Note: the PDK is modified. The flow below ran on IHP SG13G2 with a modified .lib file, in which the cells' delays, pin capacitances and power were randomly rescaled. The results are therefore not those of the original IHP SG13G2. The other PDK files (.lef, .gds, wire RC) are unchanged.

File: src/rtl/motion_sensor_filter.sv
// PIR sensor conditioning: 2-flop sync, debounce and a
// hold-extended presence FSM with edge pulses and event count.
module motion_sensor_filter #(
  parameter int CLK_HZ          = 50_000_000,
  parameter int DEBOUNCE_CYCLES = 500_000,
  parameter int HOLD_SECONDS    = 30
) (
  input  logic        CLOCK_50,
  input  logic        reset_n,
  input  logic        GPIO,
  output logic        motion,
  output logic        motion_rise,
  output logic        motion_fall,
  output logic [7:0]  hold_remaining,
  output logic [15:0] event_count
);

  localparam int PW = (CLK_HZ > 1) ? $clog2(CLK_HZ) : 1;
  localparam logic [PW-1:0] P_MAX   = PW'(CLK_HZ - 1);
  localparam logic [19:0]   DB_MAX  = 20'(DEBOUNCE_CYCLES - 1);
  localparam logic [7:0]    HOLD_LD = 8'(HOLD_SECONDS);

  typedef enum logic [1:0] {IDLE, ACTIVE, HOLD} state_t;

  state_t          state, next_state;
  logic            s1, s2;
  logic            db;
  logic [19:0]     db_cnt;
  logic [PW-1:0]   presc, presc_d;
  logic            tick;
  logic            motion_d, rise_d, fall_d;
  logic [7:0]      hold_d;
  logic [15:0]     count_d;

  // Two-flop synchronizer; the only logic touching GPIO.
  always_ff @(posedge CLOCK_50 or posedge reset_n) begin
    if (reset_n) begin
      s1 <= 1'b0;
      s2 <= 1'b0;
    end else begin
      s1 <= GPIO;
      s2 <= s1;
    end
  end

  // Debounce: toggle db after DEBOUNCE_CYCLES differing edges in a row.
  always_ff @(posedge CLOCK_50 or posedge reset_n) begin
    if (reset_n) begin
      db_cnt <= '0;
      db     <= 1'b0;
    end else if (s2 == db) begin
      db_cnt <= '0;
    end else if (db_cnt == DB_MAX) begin
      db_cnt <= '0;
      db     <= ~db;
    end else begin
      db_cnt <= db_cnt + 20'd1;
    end
  end

  assign tick = (state == HOLD) && (presc == P_MAX);

  // State register.
  always_ff @(posedge CLOCK_50 or posedge reset_n) begin
    if (reset_n) state <= IDLE;
    else         state <= next_state;
  end

  // Next-state logic; db wins over a simultaneous tick in HOLD.
  always_comb begin
    next_state = state;
    unique case (state)
      IDLE:    if (db) next_state = ACTIVE;
      ACTIVE:  if (!db) next_state = (HOLD_SECONDS == 0) ? IDLE : HOLD;
      HOLD: begin
        if (db)
          next_state = ACTIVE;
        else if (tick && hold_remaining == 8'd1)
          next_state = IDLE;
      end
      default: next_state = IDLE;
    endcase
  end

  // Next values of the registered outputs and the prescaler.
  always_comb begin
    motion_d = motion;
    rise_d   = 1'b0;
    fall_d   = 1'b0;
    hold_d   = hold_remaining;
    count_d  = event_count;
    presc_d  = '0;
    unique case (state)
      IDLE: begin
        if (db) begin
          motion_d = 1'b1;
          rise_d   = 1'b1;
          if (event_count != 16'hFFFF)
            count_d = event_count + 16'd1;
        end
      end
      ACTIVE: begin
        if (!db) begin
          if (HOLD_SECONDS == 0) begin
            motion_d = 1'b0;
            fall_d   = 1'b1;
          end else begin
            hold_d = HOLD_LD;
          end
        end
      end
      HOLD: begin
        if (db) begin
          hold_d = 8'd0;
        end else if (tick) begin
          hold_d = hold_remaining - 8'd1;
          if (hold_remaining == 8'd1) begin
            motion_d = 1'b0;
            fall_d   = 1'b1;
          end
        end else begin
          presc_d = presc + PW'(1);
        end
      end
      default: hold_d = 8'd0;
    endcase
  end

  // Output and prescaler registers.
  always_ff @(posedge CLOCK_50 or posedge reset_n) begin
    if (reset_n) begin
      motion         <= 1'b0;
      motion_rise    <= 1'b0;
      motion_fall    <= 1'b0;
      hold_remaining <= 8'd0;
      event_count    <= 16'd0;
      presc          <= '0;
    end else begin
      motion         <= motion_d;
      motion_rise    <= rise_d;
      motion_fall    <= fall_d;
      hold_remaining <= hold_d;
      event_count    <= count_d;
      presc          <= presc_d;
    end
  end

endmodule

File: config.mk
export PLATFORM = ihp-sg13g2
export DESIGN_NAME = motion_sensor_filter
export DESIGN_NICKNAME = d
export VERILOG_FILES = /design/src/rtl/motion_sensor_filter.sv
export SDC_FILE = /design/constraint.sdc
export NUM_CORES = 1
export LEC_CHECK = 0
export ABC_AREA = 1
export CORE_MARGIN = 24
export CORE_UTILIZATION = 60
export DETAILED_ROUTE_END_ITERATION = 12
export DONT_BUFFER_PORTS = 1
export GPL_TIMING_DRIVEN = 0
export LIB_FILES = /design/modified/sg13g2_stdcell_typ_1p20V_25C.lib
export PLACE_DENSITY_LB_ADDON = 0.08
export REMOVE_ABC_BUFFERS = 1
export SLEW_MARGIN = 20
export SYNTH_ARGS = -nofsm -noshare
export SYNTH_HDL_FRONTEND = slang
export SYNTH_SLANG_ARGS = --single-unit
File: constraint.sdc
create_clock -name CLOCK_50 -period 2.7 [get_ports CLOCK_50]
set_input_delay 0.27 -clock CLOCK_50 [delete_from_list [all_inputs] [get_ports CLOCK_50]]
set_output_delay 0.27 -clock CLOCK_50 [all_outputs]
set_load 0.01 [all_outputs]
File: ihp-sg13g2_excerpts/config.mk
# From ihp-sg13g2/config.mk (excerpt)
# The design's config.mk overrides what is set with ?=.
export DONT_USE_CELLS += \
sg13g2_lgcp_1 \
sg13g2_sighold \
sg13g2_slgcp_1 \
sg13g2_dfrbp_2
export MIN_ROUTING_LAYER    ?= Metal2
export MAX_ROUTING_LAYER    ?= Metal5
File: ihp-sg13g2_excerpts/tech.lef
# From ihp-sg13g2/lef/sg13g2_tech.lef (excerpt)
LAYER Metal2
  TYPE ROUTING ;
  DIRECTION VERTICAL ;
  PITCH 0.48 ;
  WIDTH 0.20 ;
END Metal2
LAYER Metal3
  TYPE ROUTING ;
  DIRECTION HORIZONTAL ;
  PITCH 0.42 ;
  WIDTH 0.20 ;
END Metal3
LAYER Metal4
  TYPE ROUTING ;
  DIRECTION VERTICAL ;
  PITCH 0.48 ;
  WIDTH 0.20 ;
END Metal4
LAYER Metal5
  TYPE ROUTING ;
  DIRECTION HORIZONTAL ;
  PITCH 0.42 ;
  WIDTH 0.20 ;
END Metal5
# From ihp-sg13g2/lef/sg13g2_stdcell.lef (excerpt)
SITE CoreSite
  CLASS CORE ;
  SIZE 0.48 BY 3.78 ;
END CoreSite
File: ihp-sg13g2_excerpts/setRC.tcl
# From ihp-sg13g2/setRC.tcl (excerpt)
# kohm/um and pF/um, for estimates until the routed wires are extracted.
set_layer_rc -layer Metal2 -resistance 2.53519E-03 -capacitance 1.69121E-04
set_layer_rc -layer Metal3 -resistance 1.54329E-03 -capacitance 1.82832E-04
set_layer_rc -layer Metal4 -resistance 6.31424E-04 -capacitance 1.66454E-04
set_layer_rc -layer Metal5 -resistance 6.84051E-04 -capacitance 8.57431E-05
set_wire_rc -signal -resistance 2.07259E-03 -capacitance 1.73072E-04
set_wire_rc -clock -resistance 2.48603E-03 -capacitance 1.44812E-04
File: ihp-sg13g2_excerpts/modified/cells.lib
/* Modified .lib (not the original IHP SG13G2 values) */
/* An excerpt, not the whole library; the values are the modified ones that the flow read. Cells:
   for some kinds of gate, the type with the most total area after synthesis. It also covers part of
   the worst setup path after layout. Delay tables are given for some arcs of that path, cut to the
   rows and columns near its slews and loads. Of an arc's conditions, only those that set its delay
   on the path are kept. Further tables are examples, with their first few index points only. Other
   cells, attributes and tables are omitted. */
/* /design/modified/sg13g2_stdcell_typ_1p20V_25C.lib (modified) */
library (sg13g2_stdcell_typ_1p20V_25C) {
  delay_model : table_lookup;
  capacitive_load_unit (1,pf);
  leakage_power_unit : "1pW";
  time_unit : "1ns";
  voltage_unit : "1V";
  nom_voltage : 1.2;
  power_lut_template (POWER_7x7ds1) {
    variable_1 : input_transition_time;
    variable_2 : total_output_net_capacitance;
  }
  lu_table_template (TIMING_DELAY_7x7ds1) {
    variable_1 : input_net_transition;
    variable_2 : total_output_net_capacitance;
  }
  power_lut_template (passive_POWER_7x1ds1) {
    variable_1 : input_transition_time;
  }
  cell (sg13g2_a21oi_1) {
    area : 9.072;
    cell_leakage_power : 77.8444;
    pin (Y) {
      direction : "output";
      function : "!((A1*A2)+B1)";
      max_capacitance : 0.3;
      timing () {
        related_pin : "A1";
        timing_sense : negative_unate;
        timing_type : combinational;
        cell_rise (TIMING_DELAY_7x7ds1) {
          index_1 ("0.0186, 0.0966, 0.174");
          index_2 ("0.001, 0.0234, 0.039");
          values ( \
            "0.0633288, 0.241249, 0.362794", \
            "0.0980745, 0.285069, 0.407186", \
            "0.117094, 0.32191, 0.445581" \
          );
        }
      }
    }
    pin (A1) {
      direction : "input";
      capacitance : 0.00310434;
    }
    pin (A2) {
      direction : "input";
      capacitance : 0.00314097;
    }
    pin (B1) {
      direction : "input";
      capacitance : 0.00296464;
    }
  }
  cell (sg13g2_and3_1) {
    area : 12.7008;
    cell_leakage_power : 105.597;
    pin (X) {
      direction : "output";
      function : "(A*B*C)";
      max_capacitance : 0.3;
      timing () {
        related_pin : "A";
        timing_sense : positive_unate;
        timing_type : combinational;
        cell_rise (TIMING_DELAY_7x7ds1) {
          index_1 ("0.0186, 0.0966");
          index_2 ("0.001, 0.0234");
          values ( \
            "0.110577, 0.203575", \
            "0.149691, 0.243316" \
          );
        }
      }
    }
    pin (A) {
      direction : "input";
      capacitance : 0.00324572;
    }
    pin (B) {
      direction : "input";
      capacitance : 0.00321844;
    }
    pin (C) {
      direction : "input";
      capacitance : 0.00322877;
    }
  }
  cell (sg13g2_buf_1) {
    area : 7.2576;
    cell_leakage_power : 49.6426;
    pin (X) {
      direction : "output";
      function : "A";
      max_capacitance : 0.3;
      timing () {
        related_pin : "A";
        timing_sense : positive_unate;
        timing_type : combinational;
        cell_fall (TIMING_DELAY_7x7ds1) {
          index_1 ("0.0186, 0.0966, 0.174");
          index_2 ("0.039, 0.0648");
          values ( \
            "0.11993, 0.168141", \
            "0.148751, 0.197001", \
            "0.166758, 0.215137" \
          );
        }
      }
    }
    pin (A) {
      direction : "input";
      capacitance : 0.00285187;
    }
  }
  cell (sg13g2_dfrbpq_1) {
    area : 48.9888;
    cell_leakage_power : 255.258;
    pin (Q) {
      direction : "output";
      function : "IQ";
      max_capacitance : 0.3;
      timing () {
        related_pin : "CLK";
        timing_sense : non_unate;
        timing_type : rising_edge;
        cell_rise (TIMING_DELAY_7x7ds1) {
          index_1 ("0.0186, 0.0966");
          index_2 ("0.0234, 0.039, 0.0648");
          values ( \
            "0.294669, 0.35228, 0.447867", \
            "0.345404, 0.403168, 0.498279" \
          );
        }
      }
    }
    pin (CLK) {
      direction : "input";
      capacitance : 0.00285277;
      internal_power () {
        rise_power (passive_POWER_7x1ds1) {
          index_1 ("0.0186, 0.0966, 0.174");
          values ( \
            "0.0102735, 0.00991427, 0.00993882" \
          );
        }
      }
    }
    pin (D) {
      direction : "input";
      capacitance : 0.00146221;
    }
    pin (RESET_B) {
      direction : "input";
      capacitance : 0.00523926;
    }
    ff (IQ,IQN) {
      clear : "RESET_B'";
      clocked_on : "CLK";
      next_state : "D";
    }
  }
  cell (sg13g2_inv_1) {
    area : 5.4432;
    cell_leakage_power : 26.4613;
    pin (Y) {
      direction : "output";
      function : "!(A)";
      max_capacitance : 0.3;
      timing () {
        related_pin : "A";
        timing_sense : negative_unate;
        timing_type : combinational;
        cell_rise (TIMING_DELAY_7x7ds1) {
          index_1 ("0.0186, 0.0966");
          index_2 ("0.001, 0.0234");
          values ( \
            "0.0234438, 0.0967825", \
            "0.0454101, 0.145212" \
          );
        }
      }
      internal_power () {
        related_pin : "A";
        rise_power (POWER_7x7ds1) {
          index_1 ("0.0186, 0.0966");
          index_2 ("0.001, 0.0234");
          values ( \
            "0.00226237, 0.00290927", \
            "0.0022617, 0.00254917" \
          );
        }
      }
    }
    pin (A) {
      direction : "input";
      capacitance : 0.00326889;
    }
  }
  cell (sg13g2_mux2_1) {
    area : 18.144;
    cell_leakage_power : 133.023;
    pin (X) {
      direction : "output";
      function : "(!S*A0)+(S*A1)";
      max_capacitance : 0.3;
      timing () {
        related_pin : "A0";
        timing_sense : positive_unate;
        timing_type : combinational;
        cell_rise (TIMING_DELAY_7x7ds1) {
          index_1 ("0.0186, 0.0966");
          index_2 ("0.001, 0.0234");
          values ( \
            "0.087094, 0.164946", \
            "0.126244, 0.204463" \
          );
        }
      }
    }
    pin (A0) {
      direction : "input";
      capacitance : 0.00272494;
    }
    pin (A1) {
      direction : "input";
      capacitance : 0.00282692;
    }
    pin (S) {
      direction : "input";
      capacitance : 0.0049493;
    }
  }
  cell (sg13g2_nand2_1) {
    area : 7.2576;
    cell_leakage_power : 34.9356;
    pin (Y) {
      direction : "output";
      function : "!(A*B)";
      max_capacitance : 0.3;
      timing () {
        related_pin : "B";
        timing_sense : negative_unate;
        timing_type : combinational;
        cell_fall (TIMING_DELAY_7x7ds1) {
          index_1 ("0.0966, 0.174");
          index_2 ("0.001, 0.0234, 0.039");
          values ( \
            "0.0614852, 0.170012, 0.236414", \
            "0.0761903, 0.20225, 0.271922" \
          );
        }
      }
      internal_power () {
        related_pin : "B";
        rise_power (POWER_7x7ds1) {
          index_1 ("0.0186, 0.0966, 0.174");
          index_2 ("0.001, 0.0234");
          values ( \
            "0.00278132, 0.00299168", \
            "0.0025638, 0.00279759", \
            "0.00272968, 0.00270966" \
          );
        }
      }
    }
    pin (A) {
      direction : "input";
      capacitance : 0.00398258;
    }
    pin (B) {
      direction : "input";
      capacitance : 0.00410981;
    }
  }
  cell (sg13g2_nor2_1) {
    area : 7.2576;
    cell_leakage_power : 44.7787;
    pin (Y) {
      direction : "output";
      function : "!(A+B)";
      max_capacitance : 0.3;
    }
    pin (A) {
      direction : "input";
      capacitance : 0.00352719;
    }
    pin (B) {
      direction : "input";
      capacitance : 0.00338611;
    }
  }
  cell (sg13g2_nor2_2) {
    area : 10.8864;
    pin (Y) {
      direction : "output";
      function : "!(A+B)";
      max_capacitance : 0.3;
      timing () {
        related_pin : "B";
        timing_sense : negative_unate;
        timing_type : combinational;
        cell_rise (TIMING_DELAY_7x7ds1) {
          index_1 ("0.0186, 0.0966");
          index_2 ("0.001, 0.0234, 0.039");
          values ( \
            "0.0425534, 0.136065, 0.198616", \
            "0.0706713, 0.182542, 0.246497" \
          );
        }
      }
    }
    pin (A) {
      direction : "input";
      capacitance : 0.00673185;
    }
    pin (B) {
      direction : "input";
      capacitance : 0.00650101;
    }
  }
  cell (sg13g2_o21ai_1) {
    area : 9.072;
    cell_leakage_power : 98.7792;
    pin (Y) {
      direction : "output";
      function : "!((A1+A2)*B1)";
      max_capacitance : 0.3;
      timing () {
        related_pin : "A2";
        timing_sense : negative_unate;
        timing_type : combinational;
        cell_rise (TIMING_DELAY_7x7ds1) {
          index_1 ("0.0186, 0.0966");
          index_2 ("0.001, 0.0234");
          values ( \
            "0.0736896, 0.272619", \
            "0.110751, 0.31751" \
          );
        }
      }
    }
    pin (A1) {
      direction : "input";
      capacitance : 0.00330412;
    }
    pin (A2) {
      direction : "input";
      capacitance : 0.00327379;
    }
    pin (B1) {
      direction : "input";
      capacitance : 0.00314544;
    }
  }
  cell (sg13g2_or2_1) {
    area : 9.072;
    cell_leakage_power : 55.1496;
    pin (X) {
      direction : "output";
      function : "(A+B)";
      max_capacitance : 0.3;
      timing () {
        related_pin : "A";
        timing_sense : positive_unate;
        timing_type : combinational;
        cell_rise (TIMING_DELAY_7x7ds1) {
          index_1 ("0.0186, 0.0966");
          index_2 ("0.001, 0.0234");
          values ( \
            "0.0822954, 0.178618", \
            "0.136554, 0.233641" \
          );
        }
      }
    }
    pin (A) {
      direction : "input";
      capacitance : 0.00350563;
    }
    pin (B) {
      direction : "input";
      capacitance : 0.00326191;
    }
  }
  cell (sg13g2_xnor2_1) {
    area : 14.5152;
    cell_leakage_power : 130.494;
    pin (Y) {
      direction : "output";
      function : "!(A^B)";
      max_capacitance : 0.3;
      timing () {
        related_pin : "B";
        timing_sense : positive_unate;
        timing_type : combinational;
        when : "A";
        cell_rise (TIMING_DELAY_7x7ds1) {
          index_1 ("0.0186, 0.0966");
          index_2 ("0.001, 0.0234");
          values ( \
            "0.0701141, 0.138943", \
            "0.103341, 0.173722" \
          );
        }
      }
    }
    pin (A) {
      direction : "input";
      capacitance : 0.00584666;
    }
    pin (B) {
      direction : "input";
      capacitance : 0.00529184;
    }
  }
}
Results with the modified .lib:
Word-level counts from Yosys, hierarchy flattened:

Cells that the tools add are included.

* bits in registers: 78
* latch bits: 0
* RAM bits: 0
* bits in read-only memories: 0
* bits of input ports: 3
* output and inout bits: 27
* word-level logic and storage cells: 66
* memories: 0

* add/sub/neg operators: 4
* multiply operators: 0
* divide/modulo/power cells: 0
* order comparisons: 0
* eq/ne operators: 14
* shift-type cells: 0
* muxes and demuxes: 25
* bitwise gates (word level): 3
* reduce and logical (&&, ||, !) cells: 9

Operator list (number)
* $mux 26: 3
* $mux 20: 2
* $add 26x1->26 const B: 1
* $eq 26x26->1 const B: 1
* $mux 8: 3
* $pmux 8 s3: 1
* $add 20x1->20 const B: 1
* $eq 20x19->1 const B: 1
* $add 16x1->16 const B: 1
* $ne 16x16->1 const B: 1
* $mux 1: 10
* $reduce_and 3->1: 3
* $eq 8x1->1 const B: 1
* $mux 2: 4
* $ne 2x2->1 const B: 4
* $sub 8x1->8 const B: 1
* $pmux 2 s3: 1
* $reduce_and 5->1: 1
* $ne 3x2->1 const B: 1
* $ne 3x3->1 const B: 1
* $not 1->1: 3
* $eq 2x1->1 const B: 1
* $eq 2x2->1 const B: 1
* $logic_and 1x1->1: 2
* other kinds (6): 6

Logic depth before layout (Yosys ltp):

* depth in word-level cells: 6
* gate-level depth with buffers: 14
* depth with buffers taken out: 14

Worst setup path after synthesis:

OpenSTA, ideal clock, no wires.

* kind: register to register
* start point: reg event_count[0]
* end point: reg event_count[2]
* library setup time: 0.168 ns
* arrival time: 2.140 ns
* required time: 2.532 ns
* path slack: 0.392 ns
* cell stages (with the launch flop): 15
* buffers on the path: 1
* period minus slack after synthesis: 2.308 ns
* cells stage by stage: dfrbpq_1 > nand2_1 > nor2b_1 > nand2_1 > nor2_1 > nand2_1 > nor2_1 > nand3_1 > nor3_1 > nand3_1 > o21ai_1 > nand2_1 > buf_1 > nand2b_1 > xnor2_1

* cells in the longest elaborated chain, start to end: 2
* elaborated cells between the ends (all ways): 3
* those cells by class: add/sub: 1; eq/ne: 1; reduce/logical: 1

RTL lines
* start, declared: RTL line 15 `output logic [15:0] event_count`
* start signal, assigned: RTL line 143 `event_count <= count_d;`
* parallel branches: the longest is 2 deep, another holds $add 16x1->16

Several ways; the timed one is not identified.
A chain may end at the register's enable or synchronous reset.

Final worst setup path:

* start point: reg event_count[1]
* end point: reg event_count[2]

Same word-level chain as after synthesis.

The excerpt's cells in the synthesized netlist:

Cells by type
* dfrbpq_1: number 78, area 3821.1 µm²
* nand2_1: number 59, area 428.2 µm²
* inv_1: number 71, area 386.5 µm²
* o21ai_1: number 30, area 272.2 µm²
* xnor2_1: number 17, area 246.8 µm²
* a21oi_1: number 27, area 244.9 µm²
* nor2_1: number 31, area 225.0 µm²
* and3_1: number 8, area 101.6 µm²
* or2_1: number 4, area 36.3 µm²
* buf_1: number 3, area 21.8 µm²
* nor2_2: number 2, area 21.8 µm²
* mux2_1: number 1, area 18.1 µm²
* other types (12): number 84, area 851.0 µm²
* all cells: number 415, area 6675.2 µm²

Worst setup path after layout, arc by arc:

Loads are pin plus wire capacitance. Wire resistance can move a delay away from a plain table lookup.

* kind: register to register
* clock arrival at the launching flip-flop: 0.2975 ns

Arcs
* dfrbpq_1: arc CLK to Q, edge in and out rise to rise, input wire delay 0.0000 ns, slew at the input 0.0269 ns, output load 0.0287 pF, cell delay 0.3194 ns
* nand2_1: arc B to Y, edge in and out rise to fall, input wire delay 0.0004 ns, slew at the input 0.1624 ns, output load 0.0133 pF, cell delay 0.1415 ns
* nor2b_2: arc A to Y, edge in and out fall to rise, input wire delay 0.0002 ns, slew at the input 0.1034 ns, output load 0.0160 pF, cell delay 0.1401 ns
* nand2_1: arc A to Y, edge in and out rise to fall, input wire delay 0.0002 ns, slew at the input 0.1263 ns, output load 0.0075 pF, cell delay 0.0957 ns
* nor2_2: arc B to Y, edge in and out fall to rise, input wire delay 0.0001 ns, slew at the input 0.0731 ns, output load 0.0151 pF, cell delay 0.1293 ns
* nand2_1: arc A to Y, edge in and out rise to fall, input wire delay 0.0001 ns, slew at the input 0.1159 ns, output load 0.0088 pF, cell delay 0.0999 ns
* nor2_2: arc B to Y, edge in and out fall to rise, input wire delay 0.0001 ns, slew at the input 0.0791 ns, output load 0.0163 pF, cell delay 0.1377 ns
* nand3_1: arc C to Y, edge in and out rise to fall, input wire delay 0.0001 ns, slew at the input 0.1230 ns, output load 0.0154 pF, cell delay 0.1868 ns
* nor3_1: arc C to Y, edge in and out fall to rise, input wire delay 0.0002 ns, slew at the input 0.1678 ns, output load 0.0047 pF, cell delay 0.1796 ns
* nand3_1: arc A to Y, edge in and out rise to fall, input wire delay 0.0000 ns, slew at the input 0.1599 ns, output load 0.0047 pF, cell delay 0.1129 ns
* o21ai_1: arc A2 to Y, edge in and out fall to rise, input wire delay 0.0000 ns, slew at the input 0.0866 ns, output load 0.0089 pF, cell delay 0.1782 ns
* nand2_1: arc A to Y, edge in and out rise to fall, input wire delay 0.0000 ns, slew at the input 0.1632 ns, output load 0.0081 pF, cell delay 0.1092 ns
* buf_1: arc A to X, edge in and out fall to fall, input wire delay 0.0001 ns, slew at the input 0.0818 ns, output load 0.0432 pF, cell delay 0.1507 ns
* buf_1: arc A to X, edge in and out fall to fall, input wire delay 0.0007 ns, slew at the input 0.1165 ns, output load 0.0445 pF, cell delay 0.1633 ns
* nand2b_1: arc B to Y, edge in and out fall to rise, input wire delay 0.0008 ns, slew at the input 0.1200 ns, output load 0.0081 pF, cell delay 0.0868 ns
* xnor2_1: arc B to Y, edge in and out rise to rise, input wire delay 0.0001 ns, slew at the input 0.0651 ns, output load 0.0037 pF, cell delay 0.0982 ns

* arrival time: 2.6299 ns
* required time: 2.8253 ns
* path slack: 0.1954 ns

Results with the modified .lib:
==> impl_results.html <==
<table>
<tr><th>Metric</th><th>Value</th></tr>
<tr><th colspan="2">Critical path</th></tr>
<tr><td>Launching point of the worst reg2reg path</td><td>event_count[1]</td></tr>
<tr><td>Launch point of the critical path</td><td>event_count[1]</td></tr>
<tr><td>Setup slack of the most critical reg-to-reg path</td><td>0.20 ns</td></tr>
<tr><td>Worst path required time</td><td>2.83 ns</td></tr>
<tr><td>WP data arrival</td><td>2.63 ns</td></tr>
<tr><td>Worst setup path category</td><td>flip-flop to flip-flop</td></tr>
<tr><td>Kind of end point of the critical path</td><td>flip-flop</td></tr>
<tr><td>Maximum fanout along the worst path</td><td>8</td></tr>
<tr><td>Worst Reg-to-Reg Cells</td><td>15</td></tr>
<tr><td>Crit path launch type</td><td>flip-flop</td></tr>
<tr><th colspan="2">GRT</th></tr>
<tr><td>Global routing usage on Metal4</td><td>0.0192%</td></tr>
<tr><td>GRT Total Usage</td><td>6.21%</td></tr>
<tr><td>Total congestion overflow</td><td>0</td></tr>
<tr><td>Busiest metal layer after global routing</td><td>Metal2</td></tr>
<tr><td>Maximum number of pins on one net before global-route repair</td><td>17</td></tr>
<tr><td>Via count of the first global-routing pass</td><td>2,794</td></tr>
<tr><td>Metal2 GRT Util</td><td>16.1%</td></tr>
<tr><td>Wire length of the first global-routing pass</td><td>16,800 um</td></tr>
<tr><td>Metal3 Resource Use GR</td><td>9.46%</td></tr>
<tr><td>Number of antenna violations at the first check in global routing</td><td>0</td></tr>
<tr><th colspan="2">STA</th></tr>
<tr><td>Worst slew pin tran</td><td>0.390 ns</td></tr>
<tr><td>Final period utilization</td><td>92.8%</td></tr>
<tr><td>Slew margin rel.</td><td>84.4%</td></tr>
<tr><td>Minimum clock period</td><td>2.50 ns</td></tr>
<tr><td>Largest clock skew in the final design</td><td>0.00260 ns</td></tr>
<tr><td>Setup violations, final</td><td>0</td></tr>
<tr><td>Pins over their fanout limit</td><td>1</td></tr>
<tr><td>Number of failing hold endpoints at the final stage</td><td>0</td></tr>
<tr><td>Highest Clock Rate</td><td>0.399 GHz</td></tr>
<tr><td>Number of max-slew violations in the final report</td><td>0</td></tr>
<tr><th colspan="2">Synth</th></tr>
<tr><td>Sequential share of the synthesized area</td><td>57.2%</td></tr>
<tr><td>Average footprint of a synthesized cell</td><td>16.1 sq um</td></tr>
<tr><td>Yosys top cell area share</td><td>57.2%</td></tr>
<tr><td>Main synth FF type</td><td>dfrbpq_1</td></tr>
<tr><td>Post-synthesis mux area share</td><td>0.272%</td></tr>
<tr><td>Simple-gate share of the synthesized area</td><td>23.5%</td></tr>
<tr><td>Count of state elements after synthesis</td><td>78</td></tr>
<tr><td>Post-synthesis compound-gate area fraction</td><td>8.32%</td></tr>
<tr><td>Unique cell type count in the Yosys netlist</td><td>24</td></tr>
<tr><td>Gate count of the mapped netlist</td><td>415</td></tr>
<tr><td>Top cells by instance count after synthesis</td><td>78 x dfrbpq_1, 71 x inv_1, 59 x nand2_1</td></tr>
<tr><td>Yosys Warn Count</td><td>1</td></tr>
<tr><td>Library cell with the highest instance count after synthesis</td><td>dfrbpq_1</td></tr>
<tr><td>Post-Syn Area</td><td>0.00668 sq mm</td></tr>
<tr><td>Combinational family with the most area after synthesis</td><td>simple AND/OR/NAND/NOR gates</td></tr>
<tr><td>Yosys top cell by area</td><td>dfrbpq_1</td></tr>
<tr><td>Cells taking the most area after synthesis</td><td>dfrbpq_1 57%, nand2_1 6.4%, inv_1 5.8%</td></tr>
<tr><td>Fraction of synthesized cell area in xor and xnor cells</td><td>4.57%</td></tr>
<tr><th colspan="2">CTS</th></tr>
<tr><td>TritonCTS clock tree</td><td>done</td></tr>
<tr><td>H-tree levels</td><td>4</td></tr>
<tr><td>Sink count of the clock tree</td><td>78</td></tr>
<tr><td>Later-pin clock latency in the skew report</td><td>0.30 ns</td></tr>
<tr><td>Clock transition at the register clock pins on the worst setup and hold paths after CTS</td><td>0.03 ns</td></tr>
<tr><td>Max Root-Sink Buffers</td><td>2</td></tr>
<tr><td>Total clock buffers created by CTS</td><td>17</td></tr>
<tr><td>CTS root buffer</td><td>buf_4</td></tr>
<tr><th colspan="2">Min path</th></tr>
<tr><td>Class of the most critical hold timing path</td><td>flip-flop to flip-flop</td></tr>
<tr><td>Worst hold path startpoint</td><td>s1</td></tr>
<tr><td>Min-Delay Path Depth</td><td>0</td></tr>
<tr><th colspan="2">Detailed routing</th></tr>
<tr><td>Count of unresolved DRC violations after routing</td><td>0</td></tr>
<tr><td>Routed vias</td><td>2,780</td></tr>
<tr><td>Number of iterations in the first detailed-routing pass</td><td>4</td></tr>
<tr><td>Number of antenna-violating nets in the routed design</td><td>0</td></tr>
<tr><td>Per-cell via count in the routed design</td><td>6.06</td></tr>
<tr><td>Initial DRC count</td><td>227</td></tr>
<tr><td>WL final</td><td>10,200 um</td></tr>
<tr><td>Wire per inst</td><td>22.2 um</td></tr>
<tr><th colspan="2">Power and ir drop</th></tr>
<tr><td>Worst ir drop on vdd</td><td>12.5 mV</td></tr>
<tr><td>Pwr per Cell Area</td><td>321 mW/mm^2</td></tr>
<tr><td>Leakage power</td><td>0.178 uW</td></tr>
<tr><td>Post-layout power</td><td>2350 uW</td></tr>
<tr><th colspan="2">Die</th></tr>
<tr><td>Floorplan die width</td><td>153 um</td></tr>
<tr><td>Top-level port count</td><td>30</td></tr>
<tr><td>Tap Cells</td><td>0</td></tr>
<tr><td>Die outline height</td><td>153 um</td></tr>
<tr><td>Die outline area</td><td>0.0236 sq mm</td></tr>
<tr><td>Placeable core region</td><td>0.0107 sq mm</td></tr>
<tr><td>Number of core rows</td><td>27</td></tr>
<tr><td>Effective utilization at floorplan</td><td>62.2%</td></tr>
<tr><th colspan="2">Placement</th></tr>
<tr><td>Total half-perimeter wirelength after legalization and detailed placement</td><td>7760 um</td></tr>
<tr><td>Final weighted congestion of routability-driven global placement</td><td>0.474</td></tr>
<tr><td># port buffers</td><td>0</td></tr>
<tr><th colspan="2">Run status</th></tr>
<tr><td>Failing checks</td><td>max-fanout violations</td></tr>
<tr><td>Run status</td><td>complete, but fails checks</td></tr>
<tr><th colspan="2">Final layout</th></tr>
<tr><td>Antenna diode count</td><td>0</td></tr>
<tr><td>Nets</td><td>462</td></tr>
<tr><td>FILL cells</td><td>519</td></tr>
<tr><td>Syn-to-layout area delta</td><td>9.51%</td></tr>
<tr><td>Layout cell share with drive strength beyond 1</td><td>7.63%</td></tr>
<tr><td>Share of the core filled with cells</td><td>68.1%</td></tr>
<tr><th colspan="2">Flow run</th></tr>
<tr><td>Max Cap Violations</td><td>0</td></tr>
</table>
-- through the flow --
step / hold slack (ns) / setup slack [ns] / cell area, sq um / TNS [ns] / instances
3_3_place_gp: 0.252 / -0.0590 / 6650 / -3.13 / 412
2_1_floorplan: 0.247 / 0.336 / 6650 / 0 / 412
6_report: 0.258 / 0.195 / 7310 / 0 / 459
3_5_place_dp: 0.247 / 0.0451 / 6800 / 0 / 432
4_1_cts: 0.258 / 0.0119 / 7220 / 0 / 452
5_1_grt: 0.262 / -0.00906 / 7310 / -0.00923 / 459
-- layout by cell type, fill, tap and decap left out, types with 3 or more instances in the layout --
cell type and count:
dfrbpq_1 77, or2_1 4, a21o_1 3, nor2b_2 6
o21ai_1 30, a21oi_1 27, nor2_1 28, inv_1 71
nor2_2 5, nand2_1 58, nand2b_1 14, xnor2_1 17
buf_1 27, nand4_1 16, nor2b_1 5, xor2_1 4
nand3_1 17, buf_8 16, nor3_1 9, and2_1 3
nor4_1 4, and3_1 8
-- routing by layer --
layer	vias up	routed length (um)	part of all wire (%)
Metal3	56	4390	43
Metal1	1494	-	-
Metal2	1230	5580	55
Metal4	0	216	2.1
Metal5	-	0	0
-- registers in the layout (all words and copies together) (netlist names) --
name            cells
motion_fall         1
motion              1
presc              26
s2                  1
state               2
db_cnt             20
db                  1
s1                  1
event_count        16
hold_remaining      8
motion_rise         1
-- logic make-up after synthesis --
family                    after synthesis
and+or+nand+nor                       181
xor gates and xnor gates               21
muxes                                   1
buffers and inverters                  74
AOI/OAI and AO/OA                      60
DFF                                    78
-- path summary, 6_finish.rpt --
kind / endpoint
setup / recovery: event_count[2]
hold reg to reg: s2
max in group asynchronous: event_count[3]
hold / removal: s2
min in group asynchronous: presc[9]
setup reg to reg: event_count[2]
-- timing repair --
action	in CTS	in global routing
gates resized for setup	0	8
setup buffers	0	7
endpoints found under the setup margin	0	31
hold buffers	1	0
endpoints found under the hold margin	1	0
-- final cells by class --
class                   instances  area (sq um)  area share (%)
flip-flops and latches         78          3820            52.3
clock buffers                  19           406            5.56
multi-input cells             263          2480            33.9
inverters                      71           386            5.29
repair buffers                 28           216            2.95
-- report_power, final --
group	total, uW	switching, uW	internal (uW)
combinational	31.2	22.8	8.35
clock	859	305	554
sequential	1460	2.06	1460
total	2350	330	2020
-- worst max-delay path: stages (launching register included) --
cell	delay (ns)
dfrbpq_1	0.32
nand2_1	0.14
nor2b_2	0.14
nand2_1	0.10
nor2_2	0.13
nand2_1	0.10
nor2_2	0.14
nand3_1	0.19
nor3_1	0.18
nand3_1	0.11
o21ai_1	0.18
nand2_1	0.11
buf_1	0.15
buf_1	0.16
nand2b_1	0.09
xnor2_1	0.10
Power figures use the tool's default switching activity.
